`config.mk`:
```
export PLATFORM = ihp-sg13g2
export DESIGN_NAME = sparse_sampler
export DESIGN_NICKNAME = d
export VERILOG_FILES = /design/src/rtl/sparse_sampler_pkg.sv /design/src/rtl/sparse_sampler.sv
export SDC_FILE = /design/constraint.sdc
export NUM_CORES = 1
export LEC_CHECK = 0
export ABC_AREA = 1
export BUFFER_PORTS_ARGS = -buffer_cell sg13g2_buf_1
export CAP_MARGIN = 20
export CORE_MARGIN = 24
export CORE_UTILIZATION = 31
export CTS_BUF_LIST = sg13g2_buf_8
export DETAILED_ROUTE_END_ITERATION = 8
export GPL_TIMING_DRIVEN = 1
export PLACE_DENSITY_LB_ADDON = 0.05
export SLEW_MARGIN = 10
export SYNTH_ARGS = -nofsm -noshare
export SYNTH_HDL_FRONTEND = slang
export SYNTH_SLANG_ARGS = --single-unit
```
`constraint.sdc`:
```
create_clock -name clk -period 1.76 [get_ports clk]
set_clock_uncertainty 0.05 [all_clocks]
set_input_delay 0.176 -clock clk [delete_from_list [all_inputs] [get_ports clk]]
set_output_delay 0.176 -clock clk [all_outputs]
set_load 0.02 [all_outputs]
```
`src/rtl/sparse_sampler_pkg.sv`:
```
// Shared constants and FSM encoding for the sparse index sampler and its companion blocks.
// The geometry here sets the default sizes used by the sampler.
package sparse_sampler_pkg;

  localparam int r        = 10163;
  localparam int H_WT     = 71;
  localparam int H_ADDR_W = 7;
  localparam int H_DAT_W  = 14;
  localparam int RND_W    = 16;

  typedef enum logic [2:0] {
    IDLE,
    FETCH,
    CHECK,
    SCAN,
    WRITE,
    FIN
  } state_t;

endpackage

```
`src/rtl/sparse_sampler.sv`:
```
// Draws H_WT distinct indices in 0..r-1 from a random word stream and writes them to h memory,
// rejecting out-of-range words and duplicates found by scanning the entries already written.
module sparse_sampler #(
  parameter int r        = sparse_sampler_pkg::r,
  parameter int H_WT     = sparse_sampler_pkg::H_WT,
  parameter int H_ADDR_W = sparse_sampler_pkg::H_ADDR_W,
  parameter int H_DAT_W  = sparse_sampler_pkg::H_DAT_W,
  parameter int RND_W    = sparse_sampler_pkg::RND_W
) (
  input  logic                clk,
  input  logic                rst,
  input  logic                start,
  output logic                done,
  input  logic                rnd_valid,
  input  logic [RND_W-1:0]    rnd_data,
  output logic                rnd_ready,
  output logic [H_ADDR_W-1:0] h_addra,
  output logic                h_wea,
  output logic [H_DAT_W-1:0]  h_douta,
  output logic [H_ADDR_W-1:0] h_addrb,
  input  logic [H_DAT_W-1:0]  h_dinb
);

  import sparse_sampler_pkg::*;

  localparam logic [H_ADDR_W-1:0] WT_CNT = H_ADDR_W'(H_WT);
  localparam logic [H_DAT_W-1:0]  R_LIM  = H_DAT_W'(r);

  state_t              state, state_nxt;
  logic [H_ADDR_W-1:0] wcnt;
  logic [H_DAT_W-1:0]  cand;
  logic                pend;   // h_dinb carries data for the address issued last cycle
  logic                last;   // that address was the final one of the scan
  logic                hit;
  logic                final_addr;
  logic                unused_rnd_hi;

  assign unused_rnd_hi = ^rnd_data[RND_W-1:H_DAT_W];
  assign hit           = pend && (h_dinb == cand);
  assign final_addr    = (h_addrb + 1'b1) == wcnt;

  // NOTE: every signal written in always_comb gets a default first, otherwise a latch is inferred.
  always_comb begin
    state_nxt = state;
    unique case (state)
      IDLE:  if (start) state_nxt = FETCH;
      FETCH: if (rnd_valid) state_nxt = CHECK;
      CHECK: begin
        if (cand >= R_LIM)     state_nxt = FETCH;
        else if (wcnt == '0)   state_nxt = WRITE;
        else                   state_nxt = SCAN;
      end
      SCAN: begin
        if (hit)       state_nxt = FETCH;
        else if (last) state_nxt = WRITE;
      end
      WRITE: state_nxt = ((wcnt + 1'b1) == WT_CNT) ? FIN : FETCH;
      FIN:   state_nxt = IDLE;
      default: state_nxt = IDLE;
    endcase
  end

  assign rnd_ready = (state == FETCH);
  assign h_wea     = (state == WRITE);
  assign h_addra   = h_wea ? wcnt : '0;
  assign h_douta   = cand;
  assign done      = (state == FIN);

  // NOTE: sequential state uses non-blocking assignments so every register samples pre-edge values.
  always_ff @(posedge clk) begin
    if (rst) begin
      state   <= IDLE;
      wcnt    <= '0;
      cand    <= '0;
      h_addrb <= '0;
      pend    <= 1'b0;
      last    <= 1'b0;
    end else begin
      state <= state_nxt;
      unique case (state)
        IDLE:  if (start) wcnt <= '0;
        FETCH: if (rnd_valid) cand <= rnd_data[H_DAT_W-1:0];
        CHECK: begin
          h_addrb <= '0;
          pend    <= 1'b0;
          last    <= 1'b0;
        end
        SCAN: begin
          pend <= 1'b1;
          last <= final_addr;
          if (!final_addr) h_addrb <= h_addrb + 1'b1;
        end
        WRITE: wcnt <= wcnt + 1'b1;
        default: ;
      endcase
    end
  end

endmodule

```
# Word-level counts from Yosys, hierarchy flattened
# Cells that the tools add are included.
# word_totals
register_bits	33
in_bits	34
out_inout_bits	31
elab_cells	45
# classes
n_addsub	2
order_cmp	1
n_eq_ne	12
mux	15
reduce_logical	9
# ops
cell	count
7-bit case mux with 2 select lines	2
3-bit two-way mux	7
7-bit two-way mux	3
3-bit case mux with 5 select lines	1
7-bit by 1-bit adder with 7-bit output (second input constant)	2
14-bit equality test	1
14-bit >= comparator (second input constant)	1
7-bit equality test	1
7-bit equality test (second input constant)	1
7-bit zero test	1
3-bit by 2-bit equality test with 1-bit output (second input constant)	2
3-bit equality test (second input constant)	2
2-bit != test (second input constant)	3
2-bit AND reduction	3
1-bit case mux with 2 select lines	2
2-bit nonzero test	2
3-bit by 1-bit equality test with 1-bit output (second input constant)	1
3-bit zero test	1
3-bit != test (second input constant)	1
3-bit AND reduction	1
1-bit logical AND	1

# Logic depth before layout (Yosys ltp)
# Gate-level depths: netlist of run 1.
# logic_depth
word_depth	4
ltp_mapped	13
depth_no_buf	13

# Worst setup path before layout of run 1
# No wires, ideal clock.
# synth_path
path_kind	register -> register
from	register h_addrb[0]
to	register h_addrb[0]
setup_time_ns	0.120
arrival_ns	1.224
t_required_ns	1.590
slack_ns	0.367
path_stages_with_launch	10
n_path_buf	0
synth_period_minus_slack_ns	1.393
cell_sequence	dfrbpq_1 nand3_1 nor2_2 nand3_1 xnor2_1 xnor2_1 nand2_2 nand2_2 nand3_1 nand2_1
# synth_between
elab_chain_cells	4
word_cells_on_any_way	6
cone_classes	add/sub (1); eq/ne (2); mux (2); reduce/logical (1)
# synth_rtl
element	line	source
start: declaration	sparse_sampler.sv:20	output logic [H_ADDR_W-1:0] h_addrb,
start signal: assignment	sparse_sampler.sv:91	if (!final_addr) h_addrb <= h_addrb + 1'b1;
7-bit by 1-bit adder with 7-bit output *	sparse_sampler.sv:40, sparse_sampler.sv:91	
7-bit equality test	sparse_sampler.sv:40	assign final_addr = (h_addrb + 1'b1) == wcnt;
2-bit != test (no source line)	n/a	
2-bit AND reduction (no source line)	n/a	
# Every way passes the cells marked *; elsewhere a longest branch is shown, timed or not. The select of a mux whose other input is x is not followed.
# A chain may end at the register's enable or synchronous reset.

# Worst setup path after layout of run 1
# Same ends and word-level chain as after synthesis.

==> results.json, run 1 <==
{
  "status": "finished clean",
  "drive_gt1_share_pct": 4.25,
  "drv_slew": 0,
  "hold_start": "rnd_data[9]",
  "min_to": "h_douta[9]",
  "relSlewSlack_pct": 89.5,
  "coreArea_um2": 11500,
  "path_cells": "nand3_1 -> nor2_2 -> nand3_1 -> xnor2_1 -> xnor2_1 -> nand2_2 -> buf_1 -> nand4_1 -> nand2_1",
  "fin_crit_ps": 1520,
  "grt_max_degree": 9,
  "hold_path.class": "input pin to flip-flop",
  "fin_ws_ps": 236,
  "fanout_violations": 0,
  "muxShareOfSynthArea_pct": 0,
  "track_usage_pct": 5.06,
  "routabilityCongestion": 0.477,
  "tightestPinTransition_ps": 263,
  "pin_count": 65,
  "finalWirelength_um": 8600,
  "rsz0062_at_grt": "no",
  "routedWlPerCell_um": 21.5,
  "clk_pin_slew_ps": 30,
  "clk-insertion-delay-late_ps": 170,
  "synth_cell_types": 22,
  "dp_slack_ps": 192,
  "design_area_um2": 4660,
  "max_stage_delay_ps": 270,
  "fmax_ghz": 0.656,
  "finalPower_uw": 2270,
  "leakagePower_uw": 0.435,
  "drcViolationCount": 0,
  "die_area_um2": 24700,
  "fin_nets": 429,
  "cts-buffers-inserted": 9,
  "grt_pass1_vias": 2155,
  "synth_seq_cells": 33,
  "cp_data_arrival_time_ps": 1520,
  "taps": 0,
  "r2r_end": "h_addrb[0]",
  "grt_pass1_wl_um": 13700,
  "cts.sinks": 33,
  "clockRootBuffer": "buf_8",
  "critPathMaxFanout": 8,
  "syn_inst": 285,
  "rows": 28,
  "hold_violations": 0,
  "worst-r2r-setup-slack_ps": 240,
  "initial_core_util_pct": 32.0,
  "reg2regPathDepth": 9,
  "tns_ps": 0,
  "ctsResizeCount": 0,
  "layout_commonest_cell": "buf_1",
  "syn_avg_cell_area_um2": 13.0,
  "synth_compound_area_share_pct": 13.6,
  "synth_comb_area_leader": "simple AND/OR/NAND/NOR gates",
  "required_ps": 1760,
  "cts_setup_buffers": 0,
  "die_h_um": 157,
  "antenna_found_initial": 0,
  "cts_tree": "built",
  "vdd_drop_max_mv": 9.25,
  "final_cell_mix": "buf_1 (72), inv_1 (53), nand2_1 (47)",
  "port-buffer-count": 62,
  "clock_path_buffers": 2,
  "n_fill_cell": 793,
  "hold_buffers": 0,
  "cp-start-kind": "flip-flop",
  "dr.pass1.iters": 4,
  "hold_path_depth": 3,
  "antenna_cells": 0,
  "yosys.area_share.simple_pct": 30.6,
  "yosysSeqAreaShare_pct": 43.8,
  "cap_violations": 0,
  "hpwl_um": 7210,
  "vias": 1991,
  "via_per_inst": 4.98,
  "synth_warnings": 1,
  "critical-path-slowest-cell": "dfrbpq_1",
  "first_iter_violations": 64,
  "synthXorXnorAreaFrac_pct": 3.93,
  "area_delta_synth_final_pct": 26.2,
  "final.period_utilization_pct": 86.6,
  "finalSetupViolCount": 0,
  "place_area_um2": 4410,
  "cp-end-kind": "flip-flop",
  "synth_area_um2": 3690,
  "criticalPathCategory": "flip-flop to flip-flop",
  "cp_top_family": "simple AND/OR/NAND/NOR gates",
  "htreeDepth": 3,
  "r2r-start": "h_addrb[0]",
  "fp.dieW_um": 157,
  "ant_nets": 0,
  "critPathBufInv": 1,
  "overflow": 0,
  "powerDensity_nw_per_um2": 486
}
==> worst max path at each step <==
stage                    start         end  slack (ps)  depth (start not counted)
floorplan           h_addrb[0]  h_addrb[0]         370                          9
global placement    h_addrb[0]  h_addrb[0]         220                          9
detailed placement  h_addrb[0]  h_addrb[0]         190                          9
CTS                 h_addrb[0]  h_addrb[0]         180                          9
global route        h_addrb[0]  h_addrb[0]          20                          9
finish              h_addrb[0]  h_addrb[0]         240                          9
==> cells by family (layout without fill, tap and decap cells) <==
| family | count (synthesis) | in the layout |
|---|---|---|
| AND/OR/NAND/NOR | 136 | 136 |
| AO/OA/AOI/OAI | 53 | 53 |
| other | 1 | 33 |
| flip-flops | 33 | 33 |
| XOR/XNOR | 10 | 10 |
| buffers and inverters | 52 | 135 |
==> sequential cells by signal, indices dropped and copies added, names as in the netlist <==
name	cells
pend	1
last	1
wcnt	7
h_addrb	7
h_douta	14
state	3
==> worst min-delay path: stages <==
cell	delay, ps
buf_1	50
o21ai_1	80
a21oi_1	30
==> through the flow <==
step                      util [%]  hold WS (ps)  cells
after global routing          40.4           158    400
after CTS                     40.4           151    400
after detailed placement      38.3           257    384
after global placement        38.3           254    384
final                         40.4           162    400
after floorplan                  -           231    317
==> report_power, final <==
group | internal, uW | switching, uW
logic | 145 | 293
clock network | 387 | 221
registers | 1150 | 67.4
total | 1680 | 582
==> synth_stat cells, drive strengths merged <==
master	number	area, um^2
a21oi	23	209
a221oi	2	29.0
a22oi	5	54.2
and3	1	12.7
buf	6	45.4
dfrbpq	33	1620
inv	46	250
nand2	51	385
nand2b	2	18.1
nand3	26	236
nand3b	1	12.7
nand4	5	54.4
nor2	33	250
nor2b	3	27.2
nor3	11	99.8
nor4	3	32.7
o21ai	23	209
tiehi	1	7.26
xnor2	10	145
==> layout make-up <==
type / instances / area, um^2 / share of cell area (%)
tie cells: 33 / 240 / 5.14
clock buffers: 9 / 212 / 4.55
multi-input cells: 199 / 1770 / 38.1
repair buffers: 73 / 532 / 11.4
clock inverters: 7 / 38.1 / 0.817
flip-flops and latches: 33 / 1620 / 34.7
inverters: 46 / 250 / 5.37
==> per-layer routing <==
layer / part of all wire [%] / vias to the layer above / wire length (um) / global-route usage [%]
Metal5: 0.081 / - / 7 / 0
Metal4: 0.57 / 2 / 49 / 0
Metal3: 46 / 12 / 3940 / 8.18
Metal2: 54 / 823 / 4600 / 12.5
Metal1: - / 1154 / - / -
Power figures use the tool's default switching activity.
==> inputs of run 2 (changes only) <==
--- a/config.mk
+++ b/config.mk
@@ -9,7 +9,7 @@
 export BUFFER_PORTS_ARGS = -buffer_cell sg13g2_buf_1
 export CAP_MARGIN = 20
 export CORE_MARGIN = 24
-export CORE_UTILIZATION = 31
+export CORE_UTILIZATION = 49
 export CTS_BUF_LIST = sg13g2_buf_8
 export DETAILED_ROUTE_END_ITERATION = 8
 export GPL_TIMING_DRIVEN = 1
==> constraint.sdc (replaced) <==
create_clock -name clk -period 1.4 [get_ports clk]
set_clock_uncertainty 0.05 [all_clocks]
set_input_delay 0.14 -clock clk [delete_from_list [all_inputs] [get_ports clk]]
set_output_delay 0.14 -clock clk [all_outputs]
set_load 0.02 [all_outputs]
==> results.json, run 2 (synthesized netlist as in run 1, its figures left out) <==
{
  "area_delta_synth_final_pct": 31.4,
  "die_h_um": 135,
  "track_usage_pct": 6.59,
  "critPathMaxFanout": 7,
  "port-buffer-count": 62,
  "fin_crit_ps": 1340,
  "die_area_um2": 18200,
  "clk-insertion-delay-late_ps": 170,
  "r2r-start": "h_addrb[1]",
  "initial_core_util_pct": 51.4,
  "drive_gt1_share_pct": 6.21,
  "clockRootBuffer": "buf_8",
  "multi_input_comb_area_um2": 1790,
  "cap_violations": 0,
  "cp_data_arrival_time_ps": 1340,
  "routabilityCongestion": 0.529,
  "powerDensity_nw_per_um2": 593,
  "ant_nets": 0,
  "antenna_cells": 0,
  "drcViolationCount": 0,
  "cp-end-kind": "flip-flop",
  "n_fill_cell": 412,
  "grt_pass1_wl_um": 13100,
  "required_ps": 1400,
  "fanout_violations": 0,
  "finish.utilization_pct": 67.6,
  "htreeDepth": 3,
  "vias": 2050,
  "clock_path_buffers": 2,
  "dr.pass1.iters": 4,
  "cp-start-kind": "flip-flop",
  "register_area_um2": 1620,
  "leakagePower_uw": 0.158,
  "hold_path.class": "input pin to flip-flop",
  "grt_max_degree": 9,
  "coreArea_um2": 7190,
  "drv_slew": 0,
  "rsz0062_at_grt": "yes",
  "worst-r2r-setup-slack_ps": 60,
  "fin_nets": 448,
  "rows": 22,
  "final_cell_mix": "buf_1 (86), inv_1 (53), nand2_1 (47)",
  "final.period_utilization_pct": 95.6,
  "finalPower_uw": 2880,
  "criticalPathCategory": "flip-flop to flip-flop",
  "design_area_um2": 4860,
  "grt_pass1_vias": 2194,
  "fmax_ghz": 0.747,
  "via_per_inst": 4.89,
  "cts.sinks": 33,
  "taps": 0,
  "largest_register_ffs": 14,
  "finalSetupViolCount": 0,
  "min_to": "h_douta[9]",
  "vdd_drop_max_mv": 6.21,
  "hold_start": "rnd_data[9]",
  "routedWlPerCell_um": 19.7,
  "cts-buffers-inserted": 9,
  "cts_tree": "built",
  "hold_violations": 0,
  "finalWirelength_um": 8260,
  "layout_commonest_cell": "buf_1",
  "r2r_end": "h_addrb[3]",
  "reg2regPathDepth": 13,
  "overflow": 0,
  "fp.dieW_um": 135,
  "first_iter_violations": 113,
  "pin_count": 65,
  "tightestPinTransition_ps": 258,
  "antenna_found_initial": 0,
  "place_area_um2": 4530,
  "relSlewSlack_pct": 89.7,
  "status": "finished clean",
  "clk_pin_slew_ps": 30,
  "hpwl_um": 6850,
  "hold_path_depth": 3
}
[run 2: cell count changes in the layout (fill, tap and decap cells not counted)]
cell      before  now
buf_8          9   11
nor4_1         3    2
buf_2          1    4
dfrbpq_1      33   30
nor4_2         0    1
buf_1         72   86
dfrbpq_2       0    3
[run 2: how the worst max path moves through the flow]
stage / from / end / cells after the start
after floorplan: h_addrb[0] / h_addrb[0] / 9
after global placement: h_addrb[1] / h_addrb[0] / 12
after detailed placement: h_addrb[0] / h_addrb[3] / 9
after CTS: h_addrb[0] / h_addrb[3] / 9
after global routing: h_addrb[2] / h_addrb[3] / 9
final: h_addrb[1] / h_addrb[3] / 13
[run 2: per-layer routing]
layer   track usage [%]  up-vias  wire, um
Metal5                0        -         0
Metal4                0        0       103
Metal3             9.89       16      3510
Metal2             17.3      845      4650
Metal1                -     1189         -
[run 2: critical path, cell delays in order (launching register included)]
cell,delay [ps]
dfrbpq_2,190
nand3_1,130
buf_1,120
nand2_1,50
nand2_1,70
nand2_1,40
nand2_1,50
nor2_1,60
nand2_1,60
nor2_2,60
nand2_2,110
nand2_2,100
nand3_1,90
nand2_1,40
[run 2: area by class of cell]
type,count,area share [%]
tie cells,33,4.93
inverters,46,5.16
multi-input cells,199,36.8
clock inverters,7,0.785
clock buffers,9,4.37
repair buffers,92,14.6
flip-flops and latches,33,33.4
[run 2: power breakdown]
group | internal (uW) | total (uW) | switching (uW)
logic | 201 | 580 | 379
registers | 1450 | 1530 | 77.7
clock network | 486 | 768 | 282
[run 2: what timing repair did]
action,in CTS,in global routing
hold buffers,0,0
setup buffers,0,5
hold endpoints to repair,0,0
gates resized for setup,0,7
setup endpoints to repair,0,16
[run 2: metrics by stage]
stage / hold slack (ps) / cells / setup WS, ps / TNS [ps]
detailed placement: 252 / 398 / 84.1 / 0
global placement: 250 / 398 / 92.7 / 0
floorplan: 226 / 317 / 6.54 / 0
finish: 116 / 419 / 61.8 / 0
CTS: 104 / 414 / 59.8 / 0
global route: 106 / 419 / -44.8 / -186
